--- src/rtl/debounce_pkg.sv ---
// Shared defaults and width helper for the debounce bank.
package debounce_pkg;

   localparam int unsigned DEB_TICK_DIV_DEFAULT = 4096;
   localparam int unsigned DEB_STABLE_DEFAULT   = 128;

   function automatic int unsigned deb_cnt_w(input int unsigned n);
      return $clog2(n + 1);
   endfunction

endpackage

--- src/rtl/debounce_chan.sv ---
// One debounce channel: 2-flop synchroniser, stability counter, clean level
// and registered rise/fall pulses.
module debounce_chan #(
   parameter int unsigned STABLE_SAMPLES = 128,
   parameter int unsigned CNT_W          = 8
) (
   input  logic clk,
   input  logic rst_n,
   input  logic tick,
   input  logic din,
   output logic dout,
   output logic rise,
   output logic fall
);

   logic             s1_q, s1_d;
   logic             s2_q, s2_d;
   logic [CNT_W-1:0] cnt_q, cnt_d;
   logic             dout_q, dout_d;
   logic             rise_q, rise_d;
   logic             fall_q, fall_d;

   always_comb begin
      s1_d   = din;
      s2_d   = s1_q;
      cnt_d  = cnt_q;
      dout_d = dout_q;
      rise_d = 1'b0;
      fall_d = 1'b0;
      if (tick) begin
         // Any sample agreeing with the current level restarts qualification.
         if (s2_q == dout_q) begin
            cnt_d = '0;
         end else if (cnt_q == CNT_W'(STABLE_SAMPLES - 1)) begin
            cnt_d  = '0;
            dout_d = s2_q;
            rise_d = s2_q;
            fall_d = ~s2_q;
         end else begin
            cnt_d = cnt_q + CNT_W'(1);
         end
      end
   end

   always_ff @(posedge clk or negedge rst_n) begin
      if (!rst_n) begin
         s1_q   <= 1'b0;
         s2_q   <= 1'b0;
         cnt_q  <= '0;
         dout_q <= 1'b0;
         rise_q <= 1'b0;
         fall_q <= 1'b0;
      end else begin
         s1_q   <= s1_d;
         s2_q   <= s2_d;
         cnt_q  <= cnt_d;
         dout_q <= dout_d;
         rise_q <= rise_d;
         fall_q <= fall_d;
      end
   end

   assign dout = dout_q;
   assign rise = rise_q;
   assign fall = fall_q;

endmodule

--- src/rtl/debounce_bank.sv ---
// Multi-channel switch debouncer sharing one sample-tick prescaler.
module debounce_bank
   import debounce_pkg::*;
#(
   parameter int unsigned CHANNELS       = 8,
   parameter int unsigned TICK_DIV       = DEB_TICK_DIV_DEFAULT,
   parameter int unsigned STABLE_SAMPLES = DEB_STABLE_DEFAULT
) (
   input  logic                clk,
   input  logic                rst_n,
   input  logic [CHANNELS-1:0] din,
   output logic [CHANNELS-1:0] dout,
   output logic [CHANNELS-1:0] rise,
   output logic [CHANNELS-1:0] fall,
   output logic                any_change
);

   localparam int unsigned CNT_W = deb_cnt_w(STABLE_SAMPLES);
   localparam int unsigned DIV_W = (TICK_DIV > 1) ? $clog2(TICK_DIV) : 1;

   logic [DIV_W-1:0] div_q, div_d;
   logic             tick;

   // With TICK_DIV=1 the counter sits at 0, which is also the terminal value.
   assign tick = (div_q == DIV_W'(TICK_DIV - 1));

   always_comb begin
      div_d = div_q + DIV_W'(1);
      if (tick) begin
         div_d = '0;
      end
   end

   always_ff @(posedge clk or negedge rst_n) begin
      if (!rst_n) begin
         div_q <= '0;
      end else begin
         div_q <= div_d;
      end
   end

   for (genvar i = 0; i < CHANNELS; i++) begin : g_chan
      debounce_chan #(
         .STABLE_SAMPLES(STABLE_SAMPLES),
         .CNT_W         (CNT_W)
      ) u_chan (
         .clk  (clk),
         .rst_n(rst_n),
         .tick (tick),
         .din  (din[i]),
         .dout (dout[i]),
         .rise (rise[i]),
         .fall (fall[i])
      );
   end

   assign any_change = |(rise | fall);

endmodule
--- config.mk ---
export PLATFORM = ihp-sg13g2
export DESIGN_NAME = debounce_bank
export DESIGN_NICKNAME = d
export VERILOG_FILES = /design/src/rtl/debounce_pkg.sv /design/src/rtl/debounce_chan.sv /design/src/rtl/debounce_bank.sv
export SDC_FILE = /design/constraint.sdc
export NUM_CORES = 1
export LEC_CHECK = 0
export ABC_AREA = 1
export BUFFER_PORTS_ARGS = -buffer_cell sg13g2_buf_1
export CAP_MARGIN = 20
export CORE_AREA = 18 18 183 186
export DETAILED_ROUTE_END_ITERATION = 12
export DIE_AREA = 0 0 201 204
export SLEW_MARGIN = 25
export SYNTH_ARGS = -nofsm -noshare
export SYNTH_HDL_FRONTEND = slang
export SYNTH_SLANG_ARGS = --single-unit
--- constraint.sdc ---
create_clock -name clk -period 1.85 [get_ports clk]
set_input_delay 0.37 -clock clk [delete_from_list [all_inputs] [get_ports clk]]
set_output_delay 0.37 -clock clk [all_outputs]
set_load 0.1 [all_outputs]
==> flow_summary_export.csv, run 1 <==
group,metric,value,unit
timing,setup_tns,0,ns
timing,tightest_slew,0.4359,ns
min_path,worstHoldPathType,"input pin to flop",
finish,syn2layout_area_growth,16.81,%
synth,netlist_instances,657,
route,metal2_length,8.337,mm
place,placed_area,10280,sq um
synth,synth-compound-area-share,10.90,%
grt,grt_pass1_wl,25.78,mm
synth,synth-seq-area-share,55.96,%
synth,synth_nets,667,
place,hpwl,11.47,mm
clocking,cts_sinks,116,
synth,synth_mux_area_share,0,%
grt,grt_pass1_vias,4266,
pwr,power_frac_clock,50.9,%
synth,synth_cell_types,21,
clocking,cts-htree-levels,5,
timing,finalSetupViolations,0,
synth,ys_seq_elements,116,
flow_run,cap_violations,0,
grt,grt_use_total,5.395,%
timing,finalHoldWorstSlack,0.08602,ns
setup_path,startpoint_type,"flop",
floorplan,io-pin-count,35,
timing,hold_violations,0,
synth,ys.warnings.count,1,
grt,grt_max_degree,17,
floorplan,core_area,27380,sq um
setup_path,arrival,1.30,ns
clocking,root_buffer,"buf_8",
outcome,outcome,"finished, violations left",
pwr,intPower,5.987,mW
synth,avgSynthCellArea,15.46,sq um
floorplan,die_area,41000,sq um
pwr,p_seq_share,48.2,%
floorplan,die_y,204,um
grt,overflow,0,
timing,drv_fanout,1,
grt,antenna_found_initial,0,
setup_path,critPathRequiredTime,1.48,ns
grt,grt_use_metal4,0.2845,%
synth,synth_xor_area_share,2.287,%
finish,final_area,11860,sq um
synth,synth_top_area_share,55.96,%
timing,fmax,598.7,MHz
pwr,p_per_area,594.7,nW/um^2
route,via_count,4263,
clocking,holdBufCountCts,0,
synth,synthFlopType,"dfrbpq_1",
pwr,sw_frac_of_total,15.12,%
pwr,p_switching,1.066,mW
synth,synth_area_leaders,"dfrbpq_1 56%, nand2_1 8.9%, o21ai_1 7.1%",
grt,use_metal3,9.089,%
finish,drive_gt1_share,8.793,%
pwr,power.leakage,1039,nW
clocking,path_clk_slew,0.02,ns
synth,synth_comb_area_leader,"simple AND/OR/NAND/NOR gates",
route,metal3_length,7.193,mm
floorplan,fp.dieW,201,um
timing,slew_headroom,82.62,%
clocking,clock_latency,0.37,ns
route,avgRoutedWirePerCell,20.69,um
place,io_buffers,34,
setup_path,crit_fanout,2,
synth,ys_top_cells_by_count,"124 x nand2_1, 116 x dfrbpq_1, 113 x inv_1, 79 x o21ai_1, 43 x a21oi_1",
clocking,cts_buffer_depth,3,
floorplan,start_util,37.09,%
synth,synthesis.area,10160,sq um
synth,yosys.cell_count.top_type,"nand2_1",
route,drt_iter0_markers,165,
timing,fin_crit_sh,90.28,%
grt,busiest_layer,"Metal2",
timing,period_minus_slack,1.670,ns
clocking,cts_tree,"built",
setup_path,end_kind,"output pin",
pwr,total_power,7.054,mW
finish,num-fill-cells,1640,
clocking,numCtsBuffers,49,
timing,drv_slew,0,
pwr,irDropWorstVdd,0.02573,V
finish,post-route-util,43.32,%
outcome,violations,"max-fanout violations",
finish,nets,762,
floorplan,tap-cell-count,0,
finish,diodes,0,
place,gp_congestion,0.4612,
synth,synth-simple-area-share,19.92,%
timing,clock_skew,0.01005,ns
pwr,power.share.combinational,1.0,%
route,ant_nets,0,
route,drc,0,
timing,rsz0062_at_grt,"no",
grt,use_metal2,12.53,%
route,routed-wl-metal4,236,um
route,finalWirelength,15.77,mm
setup_path,crit_type,"flop to output pin",
route,avgViaCountPerCell,5.594,
route,drtPass1Iterations,4,
synth,yosysTopAreaCell,"dfrbpq_1",
floorplan,std_cell_rows,44,
==> area by class of cell <==
cell class                 instances  area, sq um  area share [%]
sequential                       116         5683           47.90
multi-input combinational        387         3362           28.34
clock buffer                      49         1504           12.68
timing repair buffer              85        633.2           5.338
inverter                         113        615.1           5.185
clock inverter                    12        65.32          0.5506
==> worst max-delay path: stages, from the launching register on <==
cell,delay [ns]
dfrbpq_1,0.20
nor4_1,0.21
nand4_1,0.19
buf_1,0.33
==> through the flow <==
stage,setup WS [ns],instances
after CTS,0.1243,761
after detailed placement,0.1441,700
after floorplan,0.2828,657
after global routing,0.03390,762
final,0.1798,762
after global placement,0.2052,700
==> state kept, by name, summed over array words and instances (netlist names) <==
register and count:
g_chan.u_chan.cnt_q 64, g_chan.u_chan.fall 8, g_chan.u_chan.s2_q 8, g_chan.u_chan.dout 8, g_chan.u_chan.rise 8, div_q 12, g_chan.u_chan.s1_q 8
==> power groups by stage <==
stage	Clock [mW]	Combinational, mW	Sequential [mW]
finish	3.59	0.0683	3.40
global route	3.76	0.0784	3.40
CTS	3.62	0.0703	3.40
detailed placement	0	0.0698	3.42
global placement	0	0.0695	3.42
floorplan	0	0.0177	3.42
==> placed cells by master, fill, tap and decap left out, types with 16 or more instances in the layout <==
cell	netlist	routed
a21oi_1	43	43
buf_1	26	79
buf_16	0	16
buf_8	11	33
dfrbpq_1	116	116
inv_1	113	125
nand2_1	124	124
nand3_1	25	25
nor2_1	42	42
o21ai_1	79	79
==> final timing paths <==
kind | start | to | slack, ns | cells past startpoint
worst min-delay path | din[0] | g_chan[0].u_chan.s1_q$_DFF_PN0_ | 0.09 | 1
worst max-delay path | g_chan[3].u_chan.fall$_DFF_PN0_ | any_change | 0.18 | 3
max in group asynchronous | rst_n | g_chan[4].u_chan.cnt_q[6]$_DFFE_PN0P_ | 1.05 | 4
worst max register to register | div_q[0]$_DFF_PN0_ | g_chan[4].u_chan.cnt_q[1]$_DFFE_PN0P_ | 0.21 | 10
worst min register to register | g_chan[0].u_chan.s1_q$_DFF_PN0_ | g_chan[0].u_chan.s2_q$_DFF_PN0_ | 0.19 | 0
min in group asynchronous | rst_n | g_chan[5].u_chan.cnt_q[1]$_DFFE_PN0P_ | 0.30 | 1
==> per-layer routing <==
metal,vias to the layer above,part of all wire (%)
Metal2,1844,53
Metal4,0,1.5
Metal1,2373,-
Metal3,46,46
Metal5,-,0
==> cell families after synthesis <==
logic type | after synthesis
buffers and inverters | 154
AOI/OAI and AO/OA | 122
and+or+nand+nor | 249
xor gates and xnor gates | 16
DFF | 116
==> repair_timing <==
item / CTS / global route
setup endpoints to repair: 0 / 28
resized for setup: 0 / 2
setup buffers: 0 / 1
endpoints found under the hold margin: 0 / 0
Note: power is estimated with default switching activity, not from simulation.
==> run 2, diff against run 1 <==
--- a/config.mk
+++ b/config.mk
@@ -9,6 +9,7 @@
 export BUFFER_PORTS_ARGS = -buffer_cell sg13g2_buf_1
 export CAP_MARGIN = 20
 export CORE_AREA = 18 18 183 186
+export CTS_BUF_LIST = sg13g2_buf_2 sg13g2_buf_4 sg13g2_buf_8
 export DETAILED_ROUTE_END_ITERATION = 12
 export DIE_AREA = 0 0 201 204
 export SLEW_MARGIN = 25
==> constraint.sdc (replaced) <==
create_clock -name clk -period 1.85 [get_ports clk]
set_input_delay 0.0925 -clock clk [delete_from_list [all_inputs] [get_ports clk]]
set_output_delay 0.0925 -clock clk [all_outputs]
set_load 0.1 [all_outputs]
==> flow_summary_export.csv, run 2 (synthesis results as in run 1) <==
group,metric,value,unit
outcome,outcome,"finished, violations left",
outcome,violations,"max-fanout violations",
place,io_buffers,34,
pwr,total_power,6.318,mW
finish,syn2layout_area_growth,14.74,%
pwr,p_per_area,542.3,nW/um^2
grt,grt_pass1_wl,25.29,mm
finish,final_common_cell,"inv_1",
route,routed-wl-metal4,142,um
route,finalWirelength,15.66,mm
clocking,clock_latency,0.30,ns
timing,drv_fanout,1,
floorplan,io-pin-count,35,
setup_path,timing.reg2reg.setup_slack,0.19,ns
timing,fmax,601.5,MHz
setup_path,reg2reg_depth,9,
setup_path,crit_fanout,8,
timing,setup_tns,0,ns
finish,drive_gt1_share,8.549,%
floorplan,core_area,27380,sq um
timing,finalHoldWorstSlack,0.1276,ns
clocking,cts_tree,"built",
clocking,cts_sinks,116,
floorplan,start_util,37.09,%
timing,finalSetupViolations,0,
grt,grt_use_total,5.312,%
place,dp_slack,0.1391,ns
timing,slew_headroom,82.32,%
floorplan,fp.dieW,201,um
finish,largest_registers,"g_chan.u_chan.cnt_q (64), div_q (12)",
floorplan,std_cell_rows,44,
finish,num-fill-cells,1695,
flow_run,cap_violations,0,
setup_path,startpoint_type,"flop",
setup_path,timing.rr.end,"g_chan[1].u_chan.cnt_q[0]$_DFFE_PN0P_",
route,avgViaCountPerCell,5.512,
pwr,power.leakage,1037,nW
grt,grt_pass1_vias,4344,
setup_path,arrival,1.83,ns
finish,layout_common_cells,"125 x inv_1, 124 x nand2_1, 116 x dfrbpq_1",
grt,grt_max_degree,17,
finish,diodes,0,
clocking,cts-htree-levels,5,
finish,largest-register,"g_chan.u_chan.cnt_q",
route,metal3_length,7.178,mm
route,via_count,4255,
setup_path,critPathRequiredTime,2.01,ns
grt,overflow,0,
clocking,numCtsBuffers,49,
timing,setup_ws,0.1875,ns
floorplan,tap-cell-count,0,
setup_path,crit_type,"flop to flop",
place,gp_congestion,0.4617,
timing,hold_violations,0,
timing,drv_slew,0,
timing,period_minus_slack,1.663,ns
setup_path,end_kind,"flop",
route,drtPass1Iterations,4,
clocking,path_clk_slew,0.02,ns
timing,tightest_slew,0.4432,ns
min_path,worstHoldPathType,"input pin to async pin",
route,drc,0,
route,drt_iter0_markers,140,
route,ant_nets,0,
pwr,irDropWorstVdd,0.008513,V
timing,clock_skew,0.003781,ns
finish,largest_reg_flops,64,
clocking,cts_buffer_depth,3,
timing,fin_crit_sh,89.87,%
clocking,root_buffer,"buf_8",
finish,nets,772,
route,highest-signal-layer,"Metal4",
place,hpwl,11.54,mm
timing,rsz0062_at_grt,"no",
floorplan,die_y,204,um
grt,antenna_found_initial,0,
floorplan,die_area,41000,sq um
route,avgRoutedWirePerCell,20.29,um
route,metal2_length,8.342,mm
setup_path,r2r-start,"div_q[0]$_DFF_PN0_",
[run 2: cell types whose count changed in the layout (fill, tap and decap cells not counted), sizes merged]
cell,previous run,this run
buf,134,136
dlygate4sd3,0,8
[run 2: worst max path at each step]
stage	from	endpoint	slack, ns	cells past startpoint
after global placement	div_q[0]$_DFF_PN0_	g_chan[2].u_chan.cnt_q[0]$_DFFE_PN0P_	0.25	9
after detailed placement	div_q[0]$_DFF_PN0_	g_chan[1].u_chan.cnt_q[0]$_DFFE_PN0P_	0.14	9
final	div_q[0]$_DFF_PN0_	g_chan[1].u_chan.cnt_q[0]$_DFFE_PN0P_	0.19	9
after global routing	div_q[0]$_DFF_PN0_	g_chan[1].u_chan.cnt_q[0]$_DFFE_PN0P_	0.0001	9
after floorplan	div_q[0]$_DFF_PN0_	g_chan[7].u_chan.cnt_q[2]$_DFFE_PN0P_	0.46	10
after CTS	div_q[0]$_DFF_PN0_	g_chan[1].u_chan.cnt_q[0]$_DFFE_PN0P_	0.15	9
[run 2: final cells by class]
| cell class | instances | area, sq um | area share, % |
|---|---|---|---|
| flip-flops and latches | 116 | 5683 | 48.77 |
| multi-input cells | 387 | 3362 | 28.85 |
| clock buffers | 49 | 1156 | 9.919 |
| repair buffers | 95 | 771.1 | 6.618 |
| inverters | 113 | 615.1 | 5.279 |
| clock inverters | 12 | 65.32 | 0.5606 |
[run 2: where the power goes]
part	switching (mW)	total (mW)	internal, mW
sequential	0.00388	3.40	3.39
combinational	0.0536	0.0775	0.0239
clock	0.891	2.84	1.95
[run 2: what timing repair did]
| action | in CTS | in global routing |
|---|---|---|
| setup endpoints to repair | 0 | 27 |
| hold endpoints to repair | 8 | 0 |
| gates resized for setup | 0 | 3 |
| hold buffers | 8 | 0 |
| setup buffers | 0 | 1 |
[run 2: metal layers]
layer   vias up  track usage, %
Metal2     1842           12.32
Metal1     2376               -
Metal4        0               0
Metal3       37           9.191
Metal5        -               0
[run 2: through the flow]
step           area [sq um]  util (%)  instances
2_1_floorplan         10160         -        657
3_3_place_gp          10290     37.57        702
3_5_place_dp          10290     37.57        702
4_1_cts               11640     42.51        771
5_1_grt               11650     42.55        772
6_report              11650     42.55        772
[run 2: worst max-delay path: stages, from the launching register on]
cell and delay [ns]:
dfrbpq_1 0.21, nand3_1 0.16, nor3_2 0.16, nand4_1 0.18, nor3_2 0.12, buf_1 0.15, nand3_1 0.11, buf_1 0.15
buf_1 0.16, o21ai_1 0.13
==> run 3, diff against run 2 <==
--- a/config.mk
+++ b/config.mk
@@ -5,13 +5,12 @@
 export SDC_FILE = /design/constraint.sdc
 export NUM_CORES = 1
 export LEC_CHECK = 0
-export ABC_AREA = 1
 export BUFFER_PORTS_ARGS = -buffer_cell sg13g2_buf_1
 export CAP_MARGIN = 20
-export CORE_AREA = 18 18 183 186
+export CORE_AREA = 18 18 179 182
 export CTS_BUF_LIST = sg13g2_buf_2 sg13g2_buf_4 sg13g2_buf_8
 export DETAILED_ROUTE_END_ITERATION = 12
-export DIE_AREA = 0 0 201 204
+export DIE_AREA = 0 0 197 200
 export SLEW_MARGIN = 25
 export SYNTH_ARGS = -nofsm -noshare
 export SYNTH_HDL_FRONTEND = slang
==> flow_summary_export.csv, run 3 <==
group,metric,value,unit
outcome,outcome,"finished, violations left",
outcome,violations,"max-fanout violations",
grt,use_metal2,14.25,%
setup_path,arrival,1.71,ns
finish,diodes,0,
finish,layout_common_cells,"116 x dfrbpq_1, 98 x o21ai_1, 65 x buf_1",
setup_path,startpoint_type,"flop",
pwr,p_per_area,568.4,nW/um^2
synth,synthesis.area,9700,sq um
route,drc,0,
route,via_count,3955,
timing,period_minus_slack,1.532,ns
setup_path,crit_type,"flop to flop",
synth,synthFlopType,"dfrbpq_1",
place,io_buffers,34,
timing,fin_crit_sh,82.79,%
setup_path,crit_family,"simple AND/OR/NAND/NOR gates",
floorplan,std_cell_rows,43,
setup_path,cp_cell_sequence,"nand4_1, nor3_2, buf_2, buf_2, nand3b_1, mux2_1",
clocking,root_buffer,"buf_8",
timing,rsz0062_at_grt,"no",
finish,final_area,11120,sq um
floorplan,start_util,37.22,%
floorplan,die_area,39400,sq um
grt,use_metal3,8.295,%
place,placed_area,9771,sq um
setup_path,end_kind,"flop",
grt,overflow,0,
grt,grt_use_total,5.458,%
finish,layout.cells.non_filler,616,
clocking,cts_tree,"built",
timing,finalSetupViolations,0,
place,hpwl,11.02,mm
pwr,irDropWorstVdd,0.01432,V
floorplan,io-pin-count,35,
timing,hold_violations,0,
floorplan,die_y,200,um
clocking,path_clk_slew,0.02,ns
finish,largest_registers,"g_chan.u_chan.cnt_q (64), div_q (12)",
grt,grt_pass1_vias,4051,
timing,tightest_slew,0.4327,ns
place,gp_congestion,0.4557,
clocking,numCtsBuffers,49,
synth,synth_area_leaders,"dfrbpq_1 59%, o21ai_1 9.2%, buf_1 3.4%",
route,avgRoutedWirePerCell,25.22,um
synth,avgSynthCellArea,18.23,sq um
setup_path,cp_slowest_stage_delay,0.27,ns
clocking,cts_setup_buffers,0,
finish,drive_gt1_share,10.06,%
clocking,clock_latency,0.30,ns
setup_path,crit_fanout,7,
synth,synth_cell_types,27,
setup_path,cpMostUsedCell,"buf_2",
synth,synth-seq-area-share,58.59,%
synth,yosys.cell_count.top_type,"dfrbpq_1",
setup_path,timing.reg2reg.setup_slack,0.32,ns
route,avgViaCountPerCell,6.420,
setup_path,critPathRequiredTime,2.03,ns
timing,setup_tns,0,ns
grt,antenna_found_initial,0,
clocking,cts_sinks,116,
pwr,power.leakage,998.3,nW
grt,busiest_layer,"Metal2",
finish,final_common_cell,"dfrbpq_1",
clocking,cts_buffer_depth,3,
route,drtPass1Iterations,4,
grt,grt_use_metal4,0.02298,%
timing,finalHoldWorstSlack,0.1688,ns
floorplan,fp.dieW,197,um
synth,yosysTopAreaCell,"dfrbpq_1",
synth,netlist_instances,532,
grt,grt_pass1_wl,25.47,mm
flow_run,cap_violations,0,
route,drt_iter0_markers,130,
timing,fmax,652.9,MHz
finish,num-fill-cells,1544,
timing,clock_skew,0.009567,ns
floorplan,core_area,26060,sq um
setup_path,critical_path_buf_inv_count,2,
timing,drv_slew,0,
synth,ys_seq_elements,116,
floorplan,tap-cell-count,0,
synth,ys.warnings.count,1,
synth,synth_top_area_share,58.59,%
finish,multi_input_area,3482,sq um
min_path,worstHoldPathType,"input pin to async pin",
finish,seq_area,5683,sq um
setup_path,reg2reg_depth,6,
route,finalWirelength,15.54,mm
finish,largest_reg_flops,64,
setup_path,cp_num_cells,6,
finish,syn2layout_area_growth,14.67,%
timing,drv_fanout,1,
timing,slew_headroom,82.74,%
finish,nets,616,
setup_path,worst_path_max_delay_cell,"nand4_1",
grt,grt_max_degree,17,
finish,largest-register,"g_chan.u_chan.cnt_q",
clocking,cts-htree-levels,5,
synth,synth_nets,542,
route,ant_nets,0,
place,dp.cells,547,
synth,ys_top_cells_by_count,"116 x dfrbpq_1, 98 x o21ai_1, 45 x buf_1, 33 x nand2_1, 30 x nor3_1",
[run 3: cells by family (layout without fill, tap and decap cells)]
family	Yosys count	in the layout	share of synthesized area, %
simple gates	188	188	19.23
compound gates	129	129	12.32
flops	116	116	58.59
buf+inv	72	156	5.518
xor+xnor	19	19	2.843
mux	8	8	1.497
[run 3: final timing paths]
| path | startpoint | endpoint |
|---|---|---|
| min in group clk | g_chan[3].u_chan.s1_q$_DFF_PN0_ | g_chan[3].u_chan.s2_q$_DFF_PN0_ |
| worst min-delay path | rst_n | g_chan[7].u_chan.rise$_DFF_PN0_ |
| worst min register to register | g_chan[3].u_chan.s1_q$_DFF_PN0_ | g_chan[3].u_chan.s2_q$_DFF_PN0_ |
| worst max register to register | div_q[1]$_DFF_PN0_ | g_chan[6].u_chan.dout$_DFFE_PN0P_ |
| worst max-delay path | div_q[1]$_DFF_PN0_ | g_chan[6].u_chan.dout$_DFFE_PN0P_ |
| max in group asynchronous | rst_n | g_chan[5].u_chan.s2_q$_DFF_PN0_ |
[run 3: routing by layer]
layer   wire length, um  up-vias
Metal5                0        -
Metal4              319        0
Metal3             6486       67
Metal2             8731     1802
Metal1                -     2086
[run 3: worst register-to-register path, stage by stage, from the launching register on]
cell and delay (ns):
dfrbpq_1 0.22, nand4_1 0.27, nor3_2 0.25, buf_2 0.18, buf_2 0.15, nand3b_1 0.18
mux2_1 0.17
[run 3: power breakdown]
group | internal (mW) | switching (mW) | total, mW
Clock | 1.95 | 0.884 | 2.84
Combinational | 0.0298 | 0.0554 | 0.0853
Sequential | 3.39 | 0.00663 | 3.40
[run 3: through the flow]
step / utilization [%] / setup slack [ns] / total power [mW]
after CTS: 42.68 / 0.2989 / 6.356
after global placement: 37.49 / 0.3293 / 3.500
after global routing: 42.68 / 0.2074 / 6.501
final: 42.68 / 0.3184 / 6.322
after detailed placement: 37.49 / 0.2773 / 3.503
after floorplan: - / 0.5603 / 3.452
[run 3: area by class of cell]
type                    instances  share of cell area (%)
multi-input cells             344                   31.30
flip-flops and latches        116                   51.09
clock buffers                  49                   10.39
clock inverters                12                  0.5873
inverters                      18                  0.8809
repair buffers                 77                   5.742
[run 3: timing repair]
item / CTS / global route
hold buffers: 8 / 0
endpoints found under the hold margin: 8 / 0
setup endpoints to repair: 0 / 0
resized for setup: 0 / 0
